--- src/rtl/multicycle_ctrl_if.sv ---
// Control bundle between the multi-cycle sequencer and the RV32 datapath.
// The master side is the sequencer; the slave side is the datapath/memory.
interface multicycle_ctrl_if;
  logic [6:0] opcode;
  logic       Zero;
  logic       MemReady;
  logic       PCWrite;
  logic       AdrSrc;
  logic       IRWrite;
  logic       MemWrite;
  logic       RegWrite;
  logic [1:0] ResultSrc;
  logic [1:0] ALUSrcA;
  logic [1:0] ALUSrcB;
  logic [1:0] ALUOp;
  logic       InstrDone;
  logic       Illegal;
  logic [3:0] State_dbg;

  modport master (
    input  opcode, Zero, MemReady,
    output PCWrite, AdrSrc, IRWrite, MemWrite, RegWrite, ResultSrc,
           ALUSrcA, ALUSrcB, ALUOp, InstrDone, Illegal, State_dbg
  );

  modport slave (
    output opcode, Zero, MemReady,
    input  PCWrite, AdrSrc, IRWrite, MemWrite, RegWrite, ResultSrc,
           ALUSrcA, ALUSrcB, ALUOp, InstrDone, Illegal, State_dbg
  );
endinterface

--- src/rtl/multicycle_ctrl.sv ---
// Multi-cycle control sequencer for the RV32 integer datapath.
// Steps each instruction through fetch/decode/execute/memory/writeback,
// stretching the memory states with the MemReady handshake. Outputs are
// decoded from state, with IRWrite/PCWrite/InstrDone carrying the Mealy
// terms on MemReady and Zero. Write enables are gated off while Rst is high
// so an abandoned instruction cannot produce a partial write.
module multicycle_ctrl (
  input  logic               Clk,
  input  logic               Rst,
  multicycle_ctrl_if.master  bus
);

  typedef enum logic [3:0] {
    FETCH    = 4'd0,
    DECODE   = 4'd1,
    MEMADR   = 4'd2,
    MEMREAD  = 4'd3,
    MEMWB    = 4'd4,
    MEMWRITE = 4'd5,
    EXECR    = 4'd6,
    EXECI    = 4'd7,
    ALUWB    = 4'd8,
    BEQ      = 4'd9,
    JAL      = 4'd10,
    TRAP     = 4'd11
  } state_t;

  localparam logic [6:0] OP_LW   = 7'b0000011;
  localparam logic [6:0] OP_SW   = 7'b0100011;
  localparam logic [6:0] OP_RTYP = 7'b0110011;
  localparam logic [6:0] OP_IALU = 7'b0010011;
  localparam logic [6:0] OP_BEQ  = 7'b1100011;
  localparam logic [6:0] OP_JAL  = 7'b1101111;

  state_t     state_r;
  state_t     state_nxt_s;
  logic       illegal_r;

  logic       pc_write_s;
  logic       adr_src_s;
  logic       ir_write_s;
  logic       mem_write_s;
  logic       reg_write_s;
  logic [1:0] result_src_s;
  logic [1:0] alu_src_a_s;
  logic [1:0] alu_src_b_s;
  logic [1:0] alu_op_s;
  logic       instr_done_s;

  // State register; reset returns to FETCH immediately.
  always_ff @(posedge Clk or posedge Rst) begin
    if (Rst) begin
      state_r <= FETCH;
    end else begin
      state_r <= state_nxt_s;
    end
  end

  // Sticky illegal flag, set when DECODE dispatches to TRAP.
  always_ff @(posedge Clk or posedge Rst) begin
    if (Rst) begin
      illegal_r <= 1'b0;
    end else if ((state_r == DECODE) && (state_nxt_s == TRAP)) begin
      illegal_r <= 1'b1;
    end else begin
      illegal_r <= illegal_r;
    end
  end

  // Next-state and per-state control decode.
  always_comb begin
    state_nxt_s  = state_r;
    pc_write_s   = 1'b0;
    adr_src_s    = 1'b0;
    ir_write_s   = 1'b0;
    mem_write_s  = 1'b0;
    reg_write_s  = 1'b0;
    result_src_s = 2'b00;
    alu_src_a_s  = 2'b00;
    alu_src_b_s  = 2'b00;
    alu_op_s     = 2'b00;
    instr_done_s = 1'b0;
    case (state_r)
      FETCH: begin
        adr_src_s    = 1'b0;
        alu_src_a_s  = 2'b00;
        alu_src_b_s  = 2'b10;
        alu_op_s     = 2'b00;
        result_src_s = 2'b10;
        ir_write_s   = bus.MemReady;
        pc_write_s   = bus.MemReady;
        if (bus.MemReady) begin
          state_nxt_s = DECODE;
        end else begin
          state_nxt_s = FETCH;
        end
      end
      DECODE: begin
        // PC-relative target computed here lands in ALUOut for BEQ.
        alu_src_a_s = 2'b01;
        alu_src_b_s = 2'b01;
        alu_op_s    = 2'b00;
        case (bus.opcode)
          OP_LW:   state_nxt_s = MEMADR;
          OP_SW:   state_nxt_s = MEMADR;
          OP_RTYP: state_nxt_s = EXECR;
          OP_IALU: state_nxt_s = EXECI;
          OP_BEQ:  state_nxt_s = BEQ;
          OP_JAL:  state_nxt_s = JAL;
          default: state_nxt_s = TRAP;
        endcase
      end
      MEMADR: begin
        alu_src_a_s = 2'b10;
        alu_src_b_s = 2'b01;
        alu_op_s    = 2'b00;
        if (bus.opcode == OP_SW) begin
          state_nxt_s = MEMWRITE;
        end else begin
          state_nxt_s = MEMREAD;
        end
      end
      MEMREAD: begin
        adr_src_s    = 1'b1;
        result_src_s = 2'b00;
        if (bus.MemReady) begin
          state_nxt_s = MEMWB;
        end else begin
          state_nxt_s = MEMREAD;
        end
      end
      MEMWB: begin
        result_src_s = 2'b01;
        reg_write_s  = 1'b1;
        instr_done_s = 1'b1;
        state_nxt_s  = FETCH;
      end
      MEMWRITE: begin
        // Write is held every cycle; memory tolerates the repeat.
        adr_src_s    = 1'b1;
        result_src_s = 2'b00;
        mem_write_s  = 1'b1;
        instr_done_s = bus.MemReady;
        if (bus.MemReady) begin
          state_nxt_s = FETCH;
        end else begin
          state_nxt_s = MEMWRITE;
        end
      end
      EXECR: begin
        alu_src_a_s = 2'b10;
        alu_src_b_s = 2'b00;
        alu_op_s    = 2'b10;
        state_nxt_s = ALUWB;
      end
      EXECI: begin
        alu_src_a_s = 2'b10;
        alu_src_b_s = 2'b01;
        alu_op_s    = 2'b10;
        state_nxt_s = ALUWB;
      end
      ALUWB: begin
        result_src_s = 2'b00;
        reg_write_s  = 1'b1;
        instr_done_s = 1'b1;
        state_nxt_s  = FETCH;
      end
      BEQ: begin
        alu_src_a_s  = 2'b10;
        alu_src_b_s  = 2'b00;
        alu_op_s     = 2'b01;
        result_src_s = 2'b00;
        pc_write_s   = bus.Zero;
        instr_done_s = 1'b1;
        state_nxt_s  = FETCH;
      end
      JAL: begin
        alu_src_a_s  = 2'b01;
        alu_src_b_s  = 2'b10;
        alu_op_s     = 2'b00;
        result_src_s = 2'b00;
        pc_write_s   = 1'b1;
        state_nxt_s  = ALUWB;
      end
      TRAP: begin
        state_nxt_s = TRAP;
      end
      default: begin
        // Unused encodings recover to FETCH.
        state_nxt_s = FETCH;
      end
    endcase
  end

  // Enables are forced off while Rst is high, independent of MemReady.
  assign bus.PCWrite   = pc_write_s   & ~Rst;
  assign bus.IRWrite   = ir_write_s   & ~Rst;
  assign bus.MemWrite  = mem_write_s  & ~Rst;
  assign bus.RegWrite  = reg_write_s  & ~Rst;
  assign bus.InstrDone = instr_done_s & ~Rst;
  assign bus.AdrSrc    = adr_src_s;
  assign bus.ResultSrc = result_src_s;
  assign bus.ALUSrcA   = alu_src_a_s;
  assign bus.ALUSrcB   = alu_src_b_s;
  assign bus.ALUOp     = alu_op_s;
  assign bus.Illegal   = illegal_r;
  assign bus.State_dbg = state_r;

endmodule

--- src/flat_wrapper.sv ---
// flat-port wrapper written by rule: the top's interface ports become plain ports
module multicycle_ctrl_flat 
  (Clk, Rst, bus_opcode, bus_Zero, bus_MemReady, bus_PCWrite, bus_AdrSrc, bus_IRWrite, bus_MemWrite, bus_RegWrite, bus_ResultSrc, bus_ALUSrcA, bus_ALUSrcB, bus_ALUOp, bus_InstrDone, bus_Illegal, bus_State_dbg);
  multicycle_ctrl_if bus_i ();
  input  logic Clk;
  input  logic Rst;
  input wire logic [$bits(bus_i.opcode)-1:0] bus_opcode;
  input wire logic [$bits(bus_i.Zero)-1:0] bus_Zero;
  input wire logic [$bits(bus_i.MemReady)-1:0] bus_MemReady;
  output wire logic [$bits(bus_i.PCWrite)-1:0] bus_PCWrite;
  output wire logic [$bits(bus_i.AdrSrc)-1:0] bus_AdrSrc;
  output wire logic [$bits(bus_i.IRWrite)-1:0] bus_IRWrite;
  output wire logic [$bits(bus_i.MemWrite)-1:0] bus_MemWrite;
  output wire logic [$bits(bus_i.RegWrite)-1:0] bus_RegWrite;
  output wire logic [$bits(bus_i.ResultSrc)-1:0] bus_ResultSrc;
  output wire logic [$bits(bus_i.ALUSrcA)-1:0] bus_ALUSrcA;
  output wire logic [$bits(bus_i.ALUSrcB)-1:0] bus_ALUSrcB;
  output wire logic [$bits(bus_i.ALUOp)-1:0] bus_ALUOp;
  output wire logic [$bits(bus_i.InstrDone)-1:0] bus_InstrDone;
  output wire logic [$bits(bus_i.Illegal)-1:0] bus_Illegal;
  output wire logic [$bits(bus_i.State_dbg)-1:0] bus_State_dbg;
  assign bus_i.opcode = bus_opcode;
  assign bus_i.Zero = bus_Zero;
  assign bus_i.MemReady = bus_MemReady;
  assign bus_PCWrite = bus_i.PCWrite;
  assign bus_AdrSrc = bus_i.AdrSrc;
  assign bus_IRWrite = bus_i.IRWrite;
  assign bus_MemWrite = bus_i.MemWrite;
  assign bus_RegWrite = bus_i.RegWrite;
  assign bus_ResultSrc = bus_i.ResultSrc;
  assign bus_ALUSrcA = bus_i.ALUSrcA;
  assign bus_ALUSrcB = bus_i.ALUSrcB;
  assign bus_ALUOp = bus_i.ALUOp;
  assign bus_InstrDone = bus_i.InstrDone;
  assign bus_Illegal = bus_i.Illegal;
  assign bus_State_dbg = bus_i.State_dbg;
  multicycle_ctrl u_core (.Clk(Clk), .Rst(Rst), .bus(bus_i));
endmodule
--- config.mk ---
export PLATFORM = ihp-sg13g2
export DESIGN_NAME = multicycle_ctrl_flat
export DESIGN_NICKNAME = d
export VERILOG_FILES = /design/src/rtl/multicycle_ctrl_if.sv /design/src/rtl/multicycle_ctrl.sv /design/src/flat_wrapper.sv
export SDC_FILE = /design/constraint.sdc
export NUM_CORES = 1
export LEC_CHECK = 0
export ABC_AREA = 1
export BUFFER_PORTS_ARGS = -buffer_cell sg13g2_buf_2
export CAP_MARGIN = 10
export CORE_AREA = 24 24 87 90
export DETAILED_ROUTE_END_ITERATION = 16
export DIE_AREA = 0 0 111 114
export PLACE_DENSITY = 0.42
export SETUP_SLACK_MARGIN = 0.5
export SYNTH_ARGS = -nofsm -noshare
export SYNTH_HDL_FRONTEND = slang
export SYNTH_SLANG_ARGS = --single-unit
--- constraint.sdc ---
create_clock -name Clk -period 2.2 [get_ports Clk]
set_input_delay 0.11 -clock Clk [delete_from_list [all_inputs] [get_ports Clk]]
set_output_delay 0.11 -clock Clk [all_outputs]
set_load 0.02 [all_outputs]
==> flow_summary.json, run 1 <==
{
  "coreArea_um2": 3800,
  "cp_data_required_time_ns": 2.09,
  "finalWeightedCongestion": 0.483,
  "synth_cell_types": 16,
  "seq_area_um2": 245,
  "top_layer_used": "Metal4",
  "arrival_ns": 0.99,
  "finalSetupViolations": 0,
  "antenna_found_initial": 0,
  "io_buffers": 29,
  "gr-usage-all-layers_pct": 3.11,
  "worstSetupStartpoint": "u_core.bus.State_dbg[2]$_DFF_PP0_",
  "synth-seq-cells": 5,
  "vias": 608,
  "fin_cells": 126,
  "fin_skew_ns": 0.000747,
  "fin_setup_tns_ns": 0,
  "syn_nets": 104,
  "rr_startpoint": "u_core.bus.State_dbg[0]$_DFF_PP0_",
  "layout.nets": 138,
  "post-route-period-util_pct": 50.0,
  "htreeDepth": 1,
  "place_inst": 122,
  "worst-path-max-fanout": 5,
  "drc": 0,
  "ir_drop_mv": 1.42,
  "grt_pass1_vias": 681,
  "yosysWarnings": 1,
  "dieHeight_um": 114,
  "multi_input_area_um2": 584,
  "layout_commonest_cell": "buf_2",
  "critPathKind": "reg -> out",
  "clockRootBuffer": "buf_2",
  "grt_start_max_net_pins": 8,
  "wl_metal2_um": 1550,
  "ctsResizeCount": 0,
  "layout_common_cells": "32 x buf_2, 19 x inv_1, 17 x nor2_1",
  "finalWirelength_um": 2630,
  "dp_hpwl_um": 2330,
  "synth_area_leaders": "dfrbpq_1 26%, nor2_1 13%, nand2_1 12%",
  "grt-ovfl-total": 0,
  "cts_setup_buffers": 0,
  "max_slew_margin_pct": 92.0,
  "avgViaCountPerCell": 4.83,
  "drt_first_pass_iters": 4,
  "cts_tree": "done",
  "worstMarginPinSlew_ns": 0.201,
  "wl_metal4_um": 19,
  "power.density_nw_per_um2": 516,
  "hold_viol_final": 0,
  "hp-class": "in -> reg",
  "rows": 16,
  "die_x_um": 111,
  "hp-start": "bus_MemReady",
  "netlist.top_cell.by_area": "dfrbpq_1",
  "min_period_ns": 1.10,
  "clock_sink_count": 5,
  "drive_above_1_share_pct": 37.3,
  "synth_top_area_share_pct": 25.8,
  "ys_seq_area_share_pct": 25.8,
  "crit_path_end_kind": "output port",
  "initial_utilization_pct": 25.0,
  "rsz0062_at_grt": "false",
  "wl_metal3_um": 1050,
  "ant_nets": 0,
  "maxCapViolations": 0,
  "nFillCells": 282,
  "reg2reg_to": "u_core.bus.Illegal$_DFFE_PP0P_",
  "leakagePower_nw": 161,
  "die_area_um2": 12700,
  "clock_latency_ns": 0.14,
  "slew_violations": 0,
  "tapCellCount": 0,
  "critPathLaunchType": "flop",
  "drv_fanout": 0,
  "drtIter0Drc": 41,
  "diodes": 0,
  "max-clock-path-buffers": 2,
  "min_path_cells": 3,
  "synth_cells": 93,
  "area.growth.synth_to_final_pct": 31.2,
  "pin_count": 30,
  "numCtsBuffers": 3,
  "worstHoldEndpoint": "u_core.bus.State_dbg[2]$_DFF_PP0_",
  "grt_pass1_wl_um": 4230,
  "reg2reg_depth": 10,
  "syn_area_um2": 949,
  "r2r_slack_ns": 1.25,
  "syn_avg_cell_area_um2": 10.2,
  "clkTransAtPathRegs_ns": 0.04,
  "fmax_ghz": 0.909,
  "status": "completed",
  "postCtsHoldBufs": 0,
  "routedWlPerCell_um": 20.8
}
==> cell type report <==
class	instances	area share, %
timing repair buffer	29	21.1
sequential	5	19.7
clock buffer	3	2.19
inverter	21	9.62
multi-input combinational	67	46.9
clock inverter	1	0.437
==> synth_stat cells <==
cell	count
nor2_1	17
nand2_1	16
o21ai_1	3
nand2b_1	1
nand3_1	9
nor2_2	5
nor3_1	3
a21o_1	2
nand2_2	5
a21oi_1	2
inv_1	18
nand3b_1	1
nor2b_1	1
dfrbpq_1	5
inv_2	3
nor2b_2	2
==> registers in the layout, indices dropped and copies added (netlist names) <==
name,cells
u_core.bus.State_dbg,4
u_core.bus.Illegal,1
==> worst max-delay path, stage by stage (launching register included) <==
cell and delay, ns:
dfrbpq_1 0.22, inv_1 0.07, nor2_2 0.12, nand2_1 0.12, o21ai_1 0.10, a21o_1 0.12, buf_2 0.10
==> kinds of logic (layout without fill, tap and decap cells) <==
logic type / count (synthesis) / after routing / synth area share [%]
AND/OR/NAND/NOR: 60 / 60 / 54.1
AO/OA/AOI/OAI: 7 / 7 / 7.46
flip-flops: 5 / 5 / 25.8
buffers and inverters: 21 / 54 / 12.6
==> power by group <==
part / switching [mW] / internal [mW]
sequential: 0.0271 / 0.166
clock: 0.0220 / 0.0281
combinational: 0.252 / 0.147
total: 0.301 / 0.341
==> worst max path at each step <==
stage / end / cells after the start / slack [ns]
after floorplan: bus_InstrDone / 5 / 1.17
after global placement: bus_InstrDone / 6 / 1.22
after detailed placement: bus_InstrDone / 6 / 1.25
after CTS: bus_InstrDone / 6 / 1.08
after global routing: bus_InstrDone / 6 / 0.96
final: bus_InstrDone / 6 / 1.10
==> metal layers <==
layer | vias to the layer above | global-route usage (%)
Metal1 | 351 | -
Metal2 | 251 | 8.37
Metal3 | 6 | 4.58
Metal4 | 0 | 0
Metal5 | - | 0
==> per-stage QoR <==
stage	utilization, %	power, mW	cell area (µm²)	setup slack (ns)	hold WS [ns]
after floorplan	-	0.448	949	1.17	0.247
after global placement	31.9	0.612	1210	1.22	0.288
after detailed placement	31.9	0.607	1210	1.25	0.287
after CTS	32.7	0.658	1240	1.08	0.213
after global routing	32.7	0.702	1240	0.960	0.241
final	32.7	0.642	1240	1.10	0.222
(Power assumes the default switching activity.)
==> run 2, diff against run 1 <==
ABC_AREA = 0   (was 1)
PLACE_DENSITY = 0.46   (was 0.42)
clock period = 0.97 ns   (was 2.2 ns; I/O delays follow)
==> run 2 against run 1 <==
The flow now finishes with violations (setup timing). Largest cell class is now buffers. Worst hold slack got worse by 0.038 ns. Critical path type is now reg -> reg. Non-clock buffer count rose by 50. Utilization grew 23 points.
==> flow_summary.json, run 2 <==
{
  "grt_pass1_vias": 845,
  "synth-seq-cells": 5,
  "worstMarginPinSlew_ns": 0.220,
  "finalSetupViolations": 5,
  "synth_cells": 85,
  "yosysMostFrequentCell": "nor3_1",
  "worst-path-max-fanout": 7,
  "reg2reg_to": "u_core.bus.Illegal$_DFFE_PP0P_",
  "whs_ns": 0.184,
  "pin_count": 30,
  "combPwrFrac_pct": 78.2,
  "clock_sink_count": 5,
  "leakagePower_nw": 124,
  "utilization_pct": 55.7,
  "antenna_found_initial": 0,
  "place_ws_ns": -0.0219,
  "clkTransAtPathRegs_ns": 0.04,
  "layout_common_cells": "34 x buf_1, 29 x buf_2, 18 x buf_8",
  "maxCapViolations": 0,
  "cts_tree": "done",
  "worst_slack_ns": -0.0411,
  "arrival_ns": 1.05,
  "htreeDepth": 1,
  "yosysWarnings": 1,
  "ys.flop_type": "dfrbpq_1",
  "critPathLaunchType": "flop",
  "synth_cell_types": 27,
  "hp-class": "in -> reg",
  "synthTopCellsByCount": "11 x nor3_1, 8 x nand2_1, 7 x nor2b_1",
  "drc": 0,
  "rows": 16,
  "tapCellCount": 0,
  "syn_nets": 96,
  "power.switching_mw": 1.08,
  "drt_first_pass_iters": 4,
  "total_power_mw": 2.73,
  "crit_path_end_kind": "flop",
  "status": "complete, but fails checks",
  "drv_fanout": 0,
  "hold_viol_final": 0,
  "p_int_mw": 1.64,
  "dp_hpwl_um": 2730,
  "rr_startpoint": "u_core.bus.State_dbg[1]$_DFF_PP0_",
  "avgViaCountPerCell": 5.38,
  "area.growth.synth_to_final_pct": 108,
  "grt_pass1_wl_um": 5370,
  "p_seq_share_pct": 17.4,
  "syn_area_um2": 1020,
  "max-clock-path-buffers": 2,
  "grt-ovfl-total": 0,
  "diodes": 0,
  "die_area_um2": 12700,
  "synth_top_area_share_pct": 24.0,
  "vias": 877,
  "grt_start_max_net_pins": 9,
  "layout.nets": 175,
  "min_period_ns": 1.01,
  "fin_setup_tns_ns": -0.108,
  "coreArea_um2": 3800,
  "netlist.top_cell.by_area": "dfrbpq_1",
  "clockRootBuffer": "buf_2",
  "slew_violations": 0,
  "post-route-period-util_pct": 104,
  "max_slew_margin_pct": 91.2,
  "ant_nets": 0,
  "ys_seq_area_share_pct": 24.0,
  "drtIter0Drc": 66,
  "initial_utilization_pct": 26.8,
  "io_buffers": 29,
  "synth_area_leaders": "dfrbpq_1 24%, nor3_1 9.8%, nor2b_1 6.2%",
  "finalWeightedCongestion": 0.484,
  "worstHoldEndpoint": "u_core.bus.State_dbg[0]$_DFF_PP0_",
  "violations": "setup timing",
  "wl_metal3_um": 1390,
  "numCtsBuffers": 3,
  "wl_metal2_um": 2310,
  "wl_metal4_um": 92,
  "fmax_ghz": 0.989,
  "postCtsHoldBufs": 0,
  "dieHeight_um": 114,
  "critPathKind": "reg -> reg",
  "power.density_nw_per_um2": 1290,
  "min_path_cells": 4,
  "die_x_um": 111,
  "rsz0062_at_grt": "true",
  "cp_data_required_time_ns": 1.00,
  "reg2reg_depth": 5,
  "routedWlPerCell_um": 23.3,
  "drive_above_1_share_pct": 54.6,
  "syn_avg_cell_area_um2": 12.0,
  "p_clk_share_pct": 4.3,
  "r2r_slack_ns": -0.04,
  "fin_skew_ns": 0.00334,
  "switching_share_pct": 39.7,
  "gr-usage-all-layers_pct": 3.82,
  "hp-start": "bus_opcode[5]",
  "finalWirelength_um": 3800,
  "largest_register_ffs": 4,
  "clock_latency_ns": 0.14,
  "layout_commonest_cell": "buf_1",
  "ir_drop_mv": 9.23
}
==> run 2: cell types whose count changed in the layout (fill, tap and decap cells not counted), sizes merged, moves of 5 or more <==
cell,before,now
nand3,9,3
nor2b,3,8
nand2b,1,7
nand2,21,8
nor3,3,12
nor2,22,6
buf,32,82
inv,22,5
==> run 2: final cells by class <==
type,count,area [µm²]
clock buffer,3,27.2
clock inverter,1,5.44
fill,228,1690
inverter,4,27.2
multi-input combinational,71,853
sequential,5,252
timing repair buffer,79,953
==> run 2: what timing repair did <==
action                                  in CTS  in global routing
hold endpoints to repair                     0                  0
resized for setup                           43                 13
pin swaps                                   12                 11
gates cloned                                 0                  0
setup buffers                               22                 11
endpoints found under the setup margin      24                 24
==> run 2: worst max-delay path by stage <==
stage	from	to	slack [ns]	cells after the start
finish	u_core.bus.State_dbg[1]$_DFF_PP0_	u_core.bus.Illegal$_DFFE_PP0P_	-0.04	5
global route	u_core.bus.State_dbg[1]$_DFF_PP0_	u_core.bus.Illegal$_DFFE_PP0P_	-0.1	5
CTS	u_core.bus.State_dbg[1]$_DFF_PP0_	u_core.bus.Illegal$_DFFE_PP0P_	-0.02	5
detailed placement	u_core.bus.State_dbg[1]$_DFF_PP0_	u_core.bus.Illegal$_DFFE_PP0P_	-0.02	5
global placement	u_core.bus.State_dbg[1]$_DFF_PP0_	u_core.bus.Illegal$_DFFE_PP0P_	-0.01	5
floorplan	u_core.bus.State_dbg[1]$_DFF_PP0_	u_core.bus.Illegal$_DFFE_PP0P_	0.08	6
==> run 2: metrics by stage <==
| stage | instance area, µm² | instances |
|---|---|---|
| after detailed placement | 1430 | 126 |
| after global routing | 2120 | 163 |
| after global placement | 1430 | 126 |
| final | 2120 | 163 |
| after CTS | 1910 | 152 |
| after floorplan | 1110 | 85 |
==> run 2: cells by family (layout without fill, tap and decap cells) <==
| group | count (synthesis) | in the layout | synth area share [%] |
|---|---|---|---|
| muxes | 1 | 1 | 1.78 |
| AOI/OAI and AO/OA | 17 | 17 | 17.4 |
| DFF | 5 | 5 | 24.0 |
| xor gates and xnor gates | 1 | 1 | 1.42 |
| and+or+nand+nor | 52 | 52 | 47.5 |
| buffers and inverters | 9 | 87 | 7.83 |
==> run 2: per-layer routing <==
| layer | share of wire (%) | global-route usage, % |
|---|---|---|
| Metal3 | 37 | 5.68 |
| Metal4 | 2.4 | 0 |
| Metal2 | 61 | 10.2 |
| Metal5 | 0 | 0 |
==> run 2: worst max-delay path, cell delays in order, from the launching register on <==
cell and delay [ns]:
dfrbpq_2 0.24, buf_8 0.10, mux2_1 0.11, a221oi_1 0.21, a221oi_1 0.12, or2_1 0.12
==> run 2: power by group through the flow <==
stage          combinational, mW  clock, mW  sequential, mW
6_report                    2.13      0.118           0.475
5_1_grt                     2.30      0.134           0.486
4_1_cts                     1.84      0.121           0.473
3_5_place_dp                1.22          0           0.470
3_3_place_gp                1.22          0           0.466
2_1_floorplan              0.787          0           0.479
==> run 3, diff against run 2 <==
ABC_AREA = 1   (was 0)
PLACE_DENSITY = 0.44   (was 0.46)
==> run 3 against run 2 <==
The flow still finishes with violations (setup timing). Power decreased by 17%. Cell area down 12%. Highest routed layer unchanged. Global-route usage shrank 0.15 points. Sequential share of layout area grew 1.6 points. Sequential cell count unchanged. Cell count up 0.61%. Via count is 11% lower. Clock power about the same. Die area unchanged. Clock skew grew 0.0014 ns. Setup slack improved by 0.020 ns. Critical path type is now reg -> out. Critical path depth unchanged.
==> flow_summary.json, run 3 (synthesis results as in run 1) <==
{
  "status": "complete, but fails checks",
  "violations": "setup timing",
  "drtIter0Drc": 96,
  "leakagePower_nw": 137,
  "hold_viol_final": 0,
  "place_ws_ns": 0.0668,
  "seq_area_um2": 252,
  "wl_metal4_um": 75,
  "finalWeightedCongestion": 0.499,
  "drt_first_pass_iters": 4,
  "cp_data_required_time_ns": 0.92,
  "finalWirelength_um": 3370,
  "critPathLaunchType": "flop",
  "ant_nets": 0,
  "power.switching_mw": 0.948,
  "ir_drop_mv": 9.68,
  "reg2reg_to": "u_core.bus.Illegal$_DFFE_PP0P_",
  "vias": 782,
  "switching_share_pct": 42.0,
  "multi_input_area_um2": 682,
  "layout_commonest_cell": "buf_2",
  "rsz0062_at_grt": "true",
  "die_area_um2": 12700,
  "max_stage_delay_ns": 0.21,
  "coreArea_um2": 3800,
  "max-clock-path-buffers": 2,
  "reg2reg_depth": 9,
  "io_buffers": 29,
  "cts_tree": "done",
  "pin_count": 30,
  "rows": 16,
  "utilization_pct": 49.2,
  "clockRootBuffer": "buf_2",
  "gr-usage-all-layers_pct": 3.67,
  "diodes": 0,
  "fin_setup_tns_ns": -0.0349,
  "layout_common_cells": "30 x buf_2, 26 x buf_1, 15 x nor2_2",
  "clkTransAtPathRegs_ns": 0.04,
  "dp_hpwl_um": 2370,
  "combPwrFrac_pct": 74.3,
  "grt_start_max_net_pins": 7,
  "post-route-period-util_pct": 102,
  "min_period_ns": 0.991,
  "critPathKind": "reg -> out",
  "nFillCells": 238,
  "avgViaCountPerCell": 4.77,
  "hp-start": "bus_MemReady",
  "dieHeight_um": 114,
  "htreeDepth": 1,
  "max_slew_margin_pct": 92.1,
  "numCtsBuffers": 3,
  "tapCellCount": 0,
  "fin_skew_ns": 0.00473,
  "wl_metal2_um": 2070,
  "hp-class": "in -> reg",
  "postCtsHoldBufs": 0,
  "crit_chain": "nor2_2 > nand3_1 > buf_1 > nand3_1 > buf_2",
  "crit_path_frequent_cell": "nand3_1",
  "finalSetupViolations": 4,
  "cpMaxStageDelayCell": "dfrbpq_2",
  "arrival_ns": 0.94,
  "maxCapViolations": 0,
  "drv_fanout": 0,
  "worstHoldEndpoint": "u_core.bus.State_dbg[2]$_DFF_PP0_",
  "largest_register_ffs": 4,
  "wl_metal3_um": 1230,
  "worst-path-max-fanout": 4,
  "antenna_found_initial": 0,
  "min_path_cells": 3,
  "crit_path_end_kind": "output port",
  "slew_violations": 0,
  "layout.nets": 176,
  "rr_startpoint": "u_core.bus.State_dbg[3]$_DFF_PP0_",
  "r2r_slack_ns": 0,
  "p_clk_share_pct": 5.1,
  "worst_slack_ns": -0.0212,
  "initial_utilization_pct": 25.0,
  "critPathBufInv": 2,
  "p_seq_share_pct": 20.6,
  "worstMarginPinSlew_ns": 0.198,
  "grt_pass1_vias": 800,
  "p_int_mw": 1.31,
  "critPathTopFamily": "simple AND/OR/NAND/NOR gates",
  "drive_above_1_share_pct": 56.7,
  "area.growth.synth_to_final_pct": 97.1,
  "fmax_ghz": 1.01,
  "clock_sink_count": 5,
  "drc": 0,
  "die_x_um": 111,
  "power.density_nw_per_um2": 1210,
  "grt-ovfl-total": 0,
  "clock_latency_ns": 0.14,
  "routedWlPerCell_um": 20.6,
  "grt_pass1_wl_um": 5030
}
-- run 3: cell types whose count changed in the layout (fill, tap and decap cells not counted), sizes merged, moves of 5 or more --
cell | previous run | this run
inv | 5 | 22
nor2 | 6 | 22
nand2 | 8 | 21
buf | 82 | 70
nor3 | 12 | 3
nand2b | 7 | 1
nand3 | 3 | 9
nor2b | 8 | 3
-- run 3: worst register-to-register path: cells and delay by family, from the launching register on --
kind / cells / stage delay (ns)
simple gates: 7 / 0.47
flops: 1 / 0.20
buf+inv: 2 / 0.20
-- run 3: worst max path at each step --
stage / start / end / slack, ns / cells past startpoint
2_1_floorplan: u_core.bus.State_dbg[2]$_DFF_PP0_ / u_core.bus.Illegal$_DFFE_PP0P_ / 0.13 / 7
3_3_place_gp: u_core.bus.State_dbg[0]$_DFF_PP0_ / u_core.bus.Illegal$_DFFE_PP0P_ / 0.05 / 10
3_5_place_dp: u_core.bus.State_dbg[3]$_DFF_PP0_ / bus_PCWrite / 0.07 / 7
4_1_cts: u_core.bus.State_dbg[3]$_DFF_PP0_ / bus_InstrDone / 0.004 / 6
5_1_grt: u_core.bus.State_dbg[2]$_DFF_PP0_ / bus_ALUSrcB[0] / -0.10 / 5
6_report: u_core.bus.State_dbg[2]$_DFF_PP0_ / bus_ALUSrcB[0] / -0.02 / 5
-- run 3: final cells by class --
cell class	count	area share, %
inverter	21	7.47
timing repair buffer	67	40.8
clock buffer	3	1.45
clock inverter	1	0.291
multi-input combinational	67	36.5
sequential	5	13.5
-- run 3: power by group through the flow --
stage               Combinational, mW  Clock (mW)  Sequential (mW)
CTS                              1.44       0.116            0.451
global placement                0.999           0            0.461
detailed placement              0.981           0            0.458
finish                           1.68       0.115            0.464
global route                     1.83       0.134            0.471
floorplan                       0.584           0            0.483
-- run 3: per-layer routing --
metal,share of wire [%],GRT usage (%),vias to the layer above
Metal3,36,5.37,14
Metal1,-,-,427
Metal4,2.2,0,0
Metal5,0,0,-
Metal2,61,9.95,341
-- run 3: repair_timing --
item,CTS,global route
cloned,0,0
setup buffers,23,11
resized for setup,27,20
pin swaps,18,18
endpoints found under the setup margin,24,24
-- run 3: metrics by stage --
step	cell area [µm²]	std cells	total power [mW]	hold slack [ns]
global placement	1290	126	1.46	0.281
global route	1870	164	2.43	0.149
detailed placement	1290	126	1.44	0.279
floorplan	998	93	1.07	0.132
CTS	1680	153	2.01	0.129
finish	1870	164	2.26	0.153
